### config.mk
export PLATFORM = asap7
export DESIGN_NAME = pulse_width_meter
export DESIGN_NICKNAME = d
export VERILOG_FILES = /design/src/rtl/pulse_width_meter.sv
export SDC_FILE = /design/constraint.sdc
export NUM_CORES = 1
export LEC_CHECK = 0
export BUFFER_PORTS_ARGS = -buffer_cell BUFx4_ASAP7_75t_R
export CORE_UTILIZATION = 60
export CORNER = TC
export DETAILED_ROUTE_END_ITERATION = 8
export PLACE_DENSITY = 0.82
export SLEW_MARGIN = 20
export SYNTH_ARGS = -nofsm -noshare
export SYNTH_HDL_FRONTEND = slang
export SYNTH_SLANG_ARGS = --single-unit
### constraint.sdc
# times in ps, capacitances in fF
create_clock -name clk -period 410 [get_ports clk]
set_input_delay 61.5 -clock clk [delete_from_list [all_inputs] [get_ports clk]]
set_output_delay 61.5 -clock clk [all_outputs]
set_load 2 [all_outputs]
### src/rtl/pulse_width_meter.sv
// pulse_width_meter: per-channel high-time measurement in prescaled ticks with saturation and glitch rejection.
// Optional PULSE_WIDTH_METER_AVG_EN: report the mean of the last four accepted widths.
module pulse_width_meter #(
    parameter int N_CH        = 4,
    parameter int CNT_W       = 13,
    parameter int PRESCALE    = 100,
    parameter int RESET_WIDTH = 300,
    parameter int MIN_WIDTH   = 2
) (
    input  logic                    clk,
    input  logic                    reset,
    input  logic [N_CH-1:0]         vin,
    output logic [N_CH*CNT_W-1:0]   out,
    output logic [N_CH-1:0]         valid,
    output logic [N_CH-1:0]         ovf,
    output logic [N_CH-1:0]         glitch
);
    localparam int PW = $clog2(PRESCALE);
    localparam logic [CNT_W-1:0] MAX_CNT = '1;
    localparam logic [CNT_W-1:0] RST_VAL = CNT_W'(RESET_WIDTH);
    localparam logic [CNT_W-1:0] MIN_CNT = CNT_W'(MIN_WIDTH);

    typedef enum logic [1:0] {WAIT_LOW, IDLE, HIGH} state_t;

    logic [N_CH-1:0] s1_q, s2_q;
    logic [PW-1:0]   pre_q, pre_d;
    logic            tick;

    assign tick  = pre_q == PW'(PRESCALE - 1);
    assign pre_d = tick ? '0 : pre_q + 1'b1;

    always_ff @(posedge clk or negedge reset) begin
        if (!reset) begin
            s1_q  <= '0;
            s2_q  <= '0;
            pre_q <= '0;
        end else begin
            s1_q  <= vin;
            s2_q  <= s1_q;
            pre_q <= pre_d;
        end
    end

    for (genvar g = 0; g < N_CH; g++) begin : g_ch
        state_t           state_q, state_d;
        logic [CNT_W-1:0] cnt_q, cnt_d, out_q;
        logic             acc, rej, valid_q, ovf_q, glitch_q;
        logic             vs;

        assign vs = s2_q[g];

        always_comb begin
            state_d = state_q;
            cnt_d   = cnt_q;
            acc     = 1'b0;
            rej     = 1'b0;
            if (tick) begin
                case (state_q)
                    WAIT_LOW: state_d = vs ? WAIT_LOW : IDLE;
                    IDLE: if (vs) begin
                        state_d = HIGH;
                        cnt_d   = CNT_W'(1);
                    end
                    HIGH: if (vs) begin
                        cnt_d = (cnt_q == MAX_CNT) ? cnt_q : cnt_q + 1'b1;
                    end else begin
                        state_d = IDLE;
                        acc     = cnt_q >= MIN_CNT;
                        rej     = cnt_q < MIN_CNT;
                    end
                    default: state_d = WAIT_LOW;
                endcase
            end
        end

        always_ff @(posedge clk or negedge reset) begin
            if (!reset) begin
                state_q  <= WAIT_LOW;
                cnt_q    <= '0;
                ovf_q    <= 1'b0;
                glitch_q <= 1'b0;
            end else begin
                state_q  <= state_d;
                cnt_q    <= cnt_d;
                ovf_q    <= acc ? (cnt_q == MAX_CNT) : ovf_q;
                glitch_q <= rej;
            end
        end

`ifdef PULSE_WIDTH_METER_AVG_EN
        logic [CNT_W-1:0] hist_q [4];
        logic [1:0]       ptr_q;
        logic             acc_q;
        logic [CNT_W+1:0] sum;

        // history is written on the accept edge, so the mean is registered one clk later
        assign sum = {2'b0, hist_q[0]} + {2'b0, hist_q[1]} + {2'b0, hist_q[2]} + {2'b0, hist_q[3]};

        always_ff @(posedge clk or negedge reset) begin
            if (!reset) begin
                hist_q  <= '{default: RST_VAL};
                ptr_q   <= '0;
                acc_q   <= 1'b0;
                valid_q <= 1'b0;
                out_q   <= RST_VAL;
            end else begin
                if (acc) begin
                    hist_q[ptr_q] <= cnt_q;
                    ptr_q         <= ptr_q + 1'b1;
                end
                acc_q   <= acc;
                valid_q <= acc_q;
                out_q   <= acc_q ? CNT_W'(sum >> 2) : out_q;
            end
        end
`else
        always_ff @(posedge clk or negedge reset) begin
            if (!reset) begin
                valid_q <= 1'b0;
                out_q   <= RST_VAL;
            end else begin
                valid_q <= acc;
                out_q   <= acc ? cnt_q : out_q;
            end
        end
`endif

        assign out[g*CNT_W +: CNT_W] = out_q;
        assign valid[g]              = valid_q;
        assign ovf[g]                = ovf_q;
        assign glitch[g]             = glitch_q;
    end
endmodule

==> results of run 1 <==
-- routing by layer --
layer,part of all wire [%],track usage (%),wire length (um),vias up
M4,8.0,2.56,148,65
M6,0,0,0,0
M3,53,19.6,977,435
M5,2.4,2.32,44,0
M1,-,-,-,2844
M2,37,21.9,683,4146
M7,0,0,0,-
-- logic make-up after synthesis --
| logic type | count (synthesis) | synth area share [%] |
|---|---|---|
| xor+xnor | 4 | 0.590 |
| compound gates | 171 | 18.4 |
| simple gates | 262 | 22.5 |
| other cells | 1 | 0.0402 |
| buf+inv | 198 | 9.95 |
| flops | 139 | 48.5 |
-- sequential cells by signal (all words and copies together), names as in the netlist --
| register | count |
|---|---|
| s2_q | 4 |
| g_ch.out_q | 52 |
| g_ch.ovf_q | 4 |
| g_ch.glitch_q | 4 |
| g_ch.cnt_q | 52 |
| g_ch.valid_q | 4 |
| s1_q | 4 |
| pre_q | 7 |
| g_ch.state_q | 8 |
-- where the power goes --
| group | switching [mW] | internal [mW] | total [mW] |
|---|---|---|---|
| logic | 0.0185 | 0.00327 | 0.0218 |
| clock network | 0.162 | 0.257 | 0.418 |
| registers | 0.00103 | 0.225 | 0.226 |
-- Yosys cell counts --
cell type	count
DFFASRHQNx1	139
OAI21x1	12
OR4x2	1
OA21x2	63
AND5x1	5
OAI22x1	4
OR2x2	15
AND2x6	1
AO32x1	10
NOR2x1	21
BUFx6f	3
OA211x2	14
INVx2	2
TIEHIx1	1
AOI22x1	6
AND4x1	19
AND2x2	18
XNOR2x2	2
AND4x2	2
AO22x1	15
BUFx3	9
AO211x2	1
INVx1	135
NOR3x1	7
AO21x1	17
XOR2x2	2
AND3x1	33
BUFx2	49
OR3x1	51
NAND2x2	1
AO221x1	11
AOI221x1	1
OR4x1	13
AOI21x1	6
NAND2x1	68
AO221x2	11
OR5x1	7
-- through the flow --
| step | util [%] | hold WS [ps] | instance area (um2) |
|---|---|---|---|
| 2_1_floorplan | - | 34.8 | 115 |
| 3_3_place_gp | 68.3 | 46.8 | 121 |
| 3_5_place_dp | 68.3 | 47.2 | 121 |
| 4_1_cts | 71.7 | 0.311 | 127 |
| 5_1_grt | 71.9 | 6.39 | 127 |
| 6_report | 71.9 | 6.90 | 127 |
-- final cells by class --
type	instances	area (um2)	area share (%)
Clock buffer	26	5.03	3.95
Clock inverter	6	0.554	0.435
Inverter	137	6.02	4.73
Multi-Input combinational cell	437	45.2	35.5
Sequential cell	139	52.7	41.4
Tap cell	98	2.86	2.24
Tie cell	139	6.08	4.77
Timing Repair Buffer	90	8.92	7.01
-- path summary, 6_finish.rpt --
check / to / slack [ps] / cells past startpoint
worst max-delay path: g_ch[0].out_q[8] / 53 / 5
min in group clk: s1_q[3] / 18 / 3
worst min register to register: s2_q[0] / 42 / 1
worst max register to register: g_ch[0].out_q[8] / 53 / 5
max in group asynchronous: g_ch[0].out_q[8] / 273 / 3
worst min-delay path: g_ch[2].out_q[11] / 7 / 2
-- worst max-delay path, stage by stage, from the launching register on --
cell,delay (ps)
DFFASRHQNx1,78
OR3x1,37
OR4x1,69
OR3x1,51
INVx2,54
OA21x2,39
==> flow_metrics.py, run 1 <==
metrics = {
    "global_route": {
        "grt_overflow": 0,
        "grt_max_degree": 57,
        "grt_pass1_wl_um": 3050,
        "grt_usage_pct": 9.46,
        "grt_pass1_vias": 6701,
    },
    "logic_synthesis": {
        "synth-seq-cells": 139,
        "synth_top_cell_by_area": "DFFASRHQNx1",
        "synth_area_leaders": "DFFASRHQNx1 48%, OA21x2 5.9%, NAND2x1 5.5%",
        "syn_inst": 775,
        "synth-seq-area-share_pct": 48.5,
        "ys_types": 37,
        "synth_top_cell_area_share_pct": 48.5,
        "syn-cell-area_um2": 109,
        "yosysWarnings": 1,
        "synth.avg_cell_area_um2": 0.140,
    },
    "power": {
        "powerDensity_mw_per_mm2": 5230,
        "ir_worst_vdd_mv": 2.99,
        "leakagePower_nw": 108,
        "finalPower_mw": 0.666,
    },
    "clock_network": {
        "ctsHoldBuffers": 5,
        "cts_tree": "done",
        "cts_buffers": 17,
        "clk_pin_slew_ps": 16,
        "cts_resized": 0,
        "cts_buffer_depth": 2,
        "clkLatencyLatePin_ps": 85,
        "cts_root_buffer": "BUFx4",
        "cts.sinks": 139,
        "post_cts.repair.setup_buffers": 0,
        "htree_levels": 4,
    },
    "hold_path": {
        "min_path_type": "input pin to asynchronous set/reset pin",
    },
    "floorplan": {
        "die_area_um2": 239,
        "io_pins": 70,
        "core-area_um2": 177,
        "start_util_pct": 61.4,
        "dieHeight_um": 15.5,
        "die_w_um": 15.5,
        "rows": 49,
    },
    "sta": {
        "grt_setup_unrepaired": "false",
        "hold_viol_final": 0,
        "finalSetupViolCount": 0,
        "max-slew-margin-rel_pct": 64.6,
        "clock.fmax_mhz": 2800,
        "period_needed_ps": 357,
        "setup_ws_ps": 52.8,
        "clock_skew_ps": 6.01,
        "tightest_slew_ps": 113,
        "tns_ps": 0,
        "fin_crit_sh_pct": 87.1,
        "slew_violations": 0,
    },
    "worst_setup_path": {
        "critPathLaunchType": "flip-flop",
        "end_kind": "flip-flop",
        "crit_start": "pre_q[1]",
        "arrival_ps": 420,
        "reg2reg_from": "pre_q[1]",
        "crit_fanout": 27,
        "cp.required_ps": 473,
        "crit_type": "flip-flop to flip-flop",
    },
    "cells_and_area": {
        "final_cell_mix": "139 x DFFASRHQNx1, 139 x TIEHIx1, 135 x INVx1",
        "syn2layout_area_growth_pct": 17.1,
        "drive_gt1_share_pct": 26.2,
        "stdcell_count": 1072,
        "fin_nets": 967,
        "num_antenna_cells": 0,
        "fillCellCount": 890,
    },
    "place": {
        "dp_hpwl_um": 1280,
        "dp_cells": 1031,
        "dp_slack_ps": 56.8,
        "place.port_buffers": 69,
        "place.gp.congestion": 0.551,
    },
    "drt": {
        "vias_per_cell": 6.99,
        "dr.pass1.iters": 4,
        "drtIter0Drc": 234,
        "post_drt_wl_per_cell_um": 1.73,
        "drc": 0,
        "postRouteAntennaNets": 0,
        "via_count": 7490,
        "routed_wl_um": 1850,
    },
    "outcome": {
        "status": "finished, final reports clean",
    },
    "job": {
        "max-cap-violations": 0,
    },
}
(Power assumes the default switching activity.)
==> run 2: changes to the inputs <==
--- a/config.mk
+++ b/config.mk
@@ -6,6 +6,7 @@
 export NUM_CORES = 1
 export LEC_CHECK = 0
 export BUFFER_PORTS_ARGS = -buffer_cell BUFx4_ASAP7_75t_R
+export CORE_ASPECT_RATIO = 0.6
 export CORE_UTILIZATION = 60
 export CORNER = TC
 export DETAILED_ROUTE_END_ITERATION = 8
==> run 2 against run 1 <==
Flip-flop and latch count unchanged. Die area up 0.74%. Core utilization down 0.91 points. Register-to-register slack worse by 4 ps. Total power down 5.0%. Sequential share of layout area up 0.37 points. Critical path type unchanged. Largest cell class unchanged. Largest power group unchanged.
==> flow_metrics.py, run 2 (synthesized netlist as in run 1, its figures left out) <==
metrics = {
    "cells_and_area": {
        "syn2layout_area_growth_pct": 16.1,
        "final_cell_mix": "139 x DFFASRHQNx1, 139 x TIEHIx1, 135 x INVx1",
        "fillCellCount": 919,
        "fin_nets": 968,
        "stdcell_count": 1051,
        "largestRegisters": "g_ch.cnt_q (52), g_ch.out_q (52), g_ch.state_q (8)",
        "num_antenna_cells": 0,
        "drive_gt1_share_pct": 26.3,
    },
    "clock_network": {
        "post_cts.repair.setup_buffers": 0,
        "cts_buffer_depth": 2,
        "cts.sinks": 139,
        "cts_buffers": 17,
        "cts_tree": "done",
        "clkLatencyLatePin_ps": 85,
        "cts_resized": 0,
        "htree_levels": 4,
        "cts_root_buffer": "BUFx4",
        "clk_pin_slew_ps": 16,
    },
    "sta": {
        "tns_ps": 0,
        "clock.fmax_mhz": 2770,
        "setup_ws_ps": 49.2,
        "period_needed_ps": 361,
        "fin_crit_sh_pct": 88.0,
        "grt_setup_unrepaired": "false",
        "tightest_slew_ps": 184,
        "finalSetupViolCount": 0,
        "hold_viol_final": 0,
        "max-slew-margin-rel_pct": 42.6,
        "slew_violations": 0,
        "clock_skew_ps": 5.66,
    },
    "floorplan": {
        "die_area_um2": 241,
        "die_w_um": 19.4,
        "dieHeight_um": 12.4,
        "start_util_pct": 61.1,
        "io_pins": 70,
        "core-area_um2": 178,
        "rows": 38,
    },
    "place": {
        "place.port_buffers": 69,
        "place.gp.congestion": 0.572,
        "dp_slack_ps": 53.4,
        "dp_cells": 1011,
        "dp_hpwl_um": 1310,
    },
    "drt": {
        "post_drt_wl_per_cell_um": 1.80,
        "vias_per_cell": 7.32,
        "postRouteAntennaNets": 0,
        "drc": 0,
        "drtIter0Drc": 237,
        "routed_wl_um": 1890,
        "via_count": 7692,
        "dr.pass1.iters": 4,
    },
    "worst_setup_path": {
        "crit_fanout": 27,
        "reg2reg_from": "pre_q[0]",
        "rr_worst_depth": 6,
        "reg2reg_to": "g_ch[0].out_q[2]",
        "critPathLaunchType": "flip-flop",
        "reg2reg_slack_ps": 49,
        "cp.required_ps": 475,
        "crit_type": "flip-flop to flip-flop",
        "arrival_ps": 426,
        "end_kind": "flip-flop",
    },
    "power": {
        "powerDensity_mw_per_mm2": 5020,
        "switching_share_pct": 28.7,
        "combinationalPowerShare_pct": 3.5,
        "pwr-share-seq_pct": 35.7,
        "ir_worst_vdd_mv": 2.85,
        "leakagePower_nw": 107,
        "clockPowerShare_pct": 60.8,
        "p_int_mw": 0.452,
        "p_sw_mw": 0.182,
    },
    "global_route": {
        "grt_overflow": 0,
        "grt_pass1_wl_um": 3090,
        "grt_pass1_vias": 6482,
        "grt_max_degree": 68,
        "grt_usage_pct": 9.84,
    },
    "job": {
        "max-cap-violations": 0,
    },
    "hold_path": {
        "min_path_type": "input pin to asynchronous set/reset pin",
    },
    "outcome": {
        "status": "finished, final reports clean",
    },
}
-- run 2: cell count changes in the layout (fill, tap and decap cells not counted) --
| cell | before | now |
|---|---|---|
| BUFx10 | 20 | 18 |
| BUFx2 | 9 | 11 |
| BUFx3 | 10 | 12 |
| BUFx6f | 1 | 2 |
| BUFx8 | 6 | 2 |
| INVx3 | 2 | 3 |
| INVx4 | 1 | 2 |
| INVx5 | 2 | 3 |
| INVx6 | 1 | 0 |
-- run 2: area by class of cell --
class,instances,area [um2],share of cell area [%]
tie,139,6.08,4.82
clock buffer,24,4.34,3.44
inverter,137,6.02,4.77
sequential,139,52.7,41.8
timing repair buffer,91,8.97,7.11
tap,76,2.22,1.76
clock inverter,8,0.700,0.555
multi-input combinational,437,45.2,35.8
-- run 2: timing repair --
item,in CTS,in global routing
hold buffers,4,4
setup endpoints to repair,0,0
endpoints found under the hold margin,4,4
-- run 2: worst max-delay path by stage --
stage,startpoint,to,cells past startpoint
finish,pre_q[0],g_ch[0].out_q[2],6
global route,pre_q[0],g_ch[0].out_q[0],6
CTS,pre_q[0],g_ch[0].out_q[2],6
detailed placement,pre_q[0],g_ch[0].out_q[4],6
global placement,pre_q[0],g_ch[0].out_q[2],6
floorplan,pre_q[0],g_ch[0].out_q[1],7
-- run 2: metal layers --
| layer | part of all wire (%) | wire length [um] | vias up | track usage (%) |
|---|---|---|---|---|
| M7 | 0 | 0 | - | 0 |
| M6 | 0 | 0 | 0 | 0 |
| M5 | 2.3 | 44 | 2 | 2.19 |
| M4 | 13 | 238 | 60 | 3.44 |
| M3 | 45 | 856 | 600 | 17.5 |
| M2 | 40 | 749 | 4184 | 25.8 |
| M1 | - | - | 2846 | - |
-- run 2: critical path, cell delays in order, from the launching register on --
cell and delay [ps]:
DFFASRHQNx1 83, OR3x1 39, OR4x1 43, BUFx3 31, OR3x1 43, INVx2 59
OA21x2 39
-- run 2: power groups by stage --
stage | registers, mW | clock network (mW) | logic (mW)
finish | 0.226 | 0.385 | 0.0221
global route | 0.226 | 0.401 | 0.0241
CTS | 0.226 | 0.388 | 0.0211
detailed placement | 0.232 | 0 | 0.0205
global placement | 0.232 | 0 | 0.0204
floorplan | 0.232 | 0 | 0.00970
-- run 2: per-stage QoR --
stage                     power [mW]  cell area (um2)  hold WS (ps)  util, %
final                          0.633              126          4.73     71.0
after global routing           0.651              126          3.43     71.0
after global placement         0.252              121          46.9     67.8
after CTS                      0.635              126         0.386     70.8
after detailed placement       0.252              121          46.9     67.8
after floorplan                0.241              115          34.8        -
==> run 3: changes to the inputs <==
--- a/config.mk
+++ b/config.mk
@@ -10,7 +10,7 @@
 export CORE_UTILIZATION = 60
 export CORNER = TC
 export DETAILED_ROUTE_END_ITERATION = 8
-export PLACE_DENSITY = 0.82
+export PLACE_DENSITY = 0.91
 export SLEW_MARGIN = 20
 export SYNTH_ARGS = -nofsm -noshare
 export SYNTH_HDL_FRONTEND = slang
==> run 3 against run 2 <==
The flow now finishes with violations (hold timing). Worst hold slack worse by 5.0 ps. Final cell count hardly changed. Total power is 2.4% higher. First-iteration DRC count is 26% higher. Wire length is 1.2% higher. Largest power group unchanged.
==> flow_metrics.py, run 3 (synthesized netlist as in run 1, its figures left out) <==
metrics = {
    "outcome": {
        "status": "finished with violations",
        "violations": "hold timing",
    },
    "cells_and_area": {
        "largestRegisters": "g_ch.cnt_q (52), g_ch.out_q (52), g_ch.state_q (8)",
        "multi_input_area_um2": 45.2,
        "fillCellCount": 866,
        "syn2layout_area_growth_pct": 16.2,
        "register_area_um2": 52.7,
        "drive_gt1_share_pct": 26.2,
        "fin_nets": 968,
        "num_antenna_cells": 0,
        "final_cell_mix": "139 x DFFASRHQNx1, 139 x TIEHIx1, 135 x INVx1",
    },
    "clock_network": {
        "cts_root_buffer": "BUFx4",
        "cts_buffer_depth": 2,
        "clk_pin_slew_ps": 15,
        "cts.sinks": 139,
        "cts_buffers": 17,
        "htree_levels": 4,
        "clkLatencyLatePin_ps": 85,
        "cts_tree": "done",
    },
    "job": {
        "max-cap-violations": 0,
    },
    "floorplan": {
        "die_w_um": 19.4,
        "start_util_pct": 61.1,
        "io_pins": 70,
        "dieHeight_um": 12.4,
        "die_area_um2": 241,
        "core-area_um2": 178,
        "rows": 38,
    },
    "sta": {
        "max-slew-margin-rel_pct": 47.0,
        "clock.fmax_mhz": 2800,
        "fin_crit_sh_pct": 87.0,
        "finalSetupViolCount": 0,
        "slew_violations": 0,
        "hold_viol_final": 1,
        "clock_skew_ps": 6.20,
        "period_needed_ps": 357,
        "tns_ps": 0,
        "tightest_slew_ps": 170,
        "grt_setup_unrepaired": "false",
        "whs_ps": -0.226,
    },
    "worst_setup_path": {
        "arrival_ps": 420,
        "end_kind": "flip-flop",
        "reg2reg_from": "pre_q[0]",
        "crit_start": "pre_q[0]",
        "crit_end": "g_ch[0].out_q[3]",
        "crit_fanout": 27,
        "reg2reg_slack_ps": 53,
        "reg2reg_to": "g_ch[0].out_q[3]",
        "crit_type": "flip-flop to flip-flop",
        "critPathLaunchType": "flip-flop",
        "rr_worst_depth": 5,
        "cp.required_ps": 474,
    },
    "drt": {
        "drtIter0Drc": 298,
        "vias_per_cell": 7.23,
        "routed_wl_um": 1910,
        "drc": 0,
        "postRouteAntennaNets": 0,
        "post_drt_wl_per_cell_um": 1.82,
        "dr.pass1.iters": 4,
        "via_count": 7593,
    },
    "global_route": {
        "grt_overflow": 0,
        "grt_pass1_wl_um": 3140,
        "grt_max_degree": 50,
        "grt_pass1_vias": 6603,
        "grt_usage_pct": 10.0,
    },
    "power": {
        "finalPower_mw": 0.649,
        "ir_worst_vdd_mv": 2.56,
        "leakagePower_nw": 107,
        "powerDensity_mw_per_mm2": 5130,
    },
    "hold_path": {
        "min_path_type": "input pin to asynchronous set/reset pin",
    },
    "place": {
        "dp_hpwl_um": 1350,
        "place.port_buffers": 69,
        "place.gp.congestion": 0.571,
    },
}
-- run 3: changes by cell type in the layout (fill, tap and decap cells not counted) --
| cell | before | now |
|---|---|---|
| INVx5 | 3 | 2 |
| BUFx6f | 2 | 1 |
| BUFx2 | 11 | 9 |
| BUFx3 | 12 | 13 |
| BUFx8 | 2 | 1 |
| INVx4 | 2 | 3 |
| INVx3 | 3 | 2 |
| BUFx10 | 18 | 21 |
-- run 3: critical path: stages (launching register included) --
cell and delay [ps]:
DFFASRHQNx1 84, OR3x1 38, OR4x1 62, OR3x1 49
INVx2 56, OA21x2 40
-- run 3: cell type report --
type	instances	share of cell area (%)
multi-input combinational	437	35.8
inverter	137	4.77
timing repair buffer	91	7.05
tie	139	4.81
tap	76	1.75
sequential	139	41.7
clock inverter	7	0.485
clock buffer	24	3.67
-- run 3: timing repair --
item / 4_1_cts / 5_1_grt
hold buffers: 4 / 4
hold endpoints to repair: 4 / 4
setup buffers: 0 / 0
resized for setup: 0 / 0
-- run 3: worst min-delay path by stage --
stage,start,to,slack (ps),depth (start not counted)
6_report,reset,g_ch[3].cnt_q[11],-0.2,1
5_1_grt,reset,g_ch[3].cnt_q[8],0.2,1
4_1_cts,vin[0],s1_q[0],0.2,2
3_5_place_dp,s1_q[3],s2_q[3],47,1
3_3_place_gp,s1_q[1],s2_q[1],47,1
2_1_floorplan,reset,g_ch[0].out_q[2],35,0
-- run 3: per-stage QoR --
stage	cells	setup slack, ps	hold slack, ps	cell area [um2]	utilization [%]
after floorplan	913	87.1	34.8	115	-
after global placement	1011	65.6	47.1	121	67.8
after global routing	1050	44.1	0.187	126	71.0
final	1050	53.4	-0.226	126	71.0
after detailed placement	1011	58.4	47.4	121	67.8
after CTS	1046	56.0	0.196	126	70.9
-- run 3: metal layers --
layer | GRT usage, % | vias to the layer above | wire, um
M1 | - | 2845 | -
M2 | 25.9 | 4130 | 749
M3 | 18.1 | 563 | 876
M4 | 3.24 | 55 | 242
M5 | 2.58 | 0 | 43
M6 | 0 | 0 | 0
M7 | 0 | - | 0
-- run 3: power breakdown --
group | leakage, nW | switching [mW] | internal, mW | total (mW)
combinational | 79.8 | 0.0187 | 0.00337 | 0.0221
clock | 7.59 | 0.161 | 0.239 | 0.400
sequential | 20.0 | 0.00102 | 0.225 | 0.226
total | 107 | 0.181 | 0.468 | 0.649
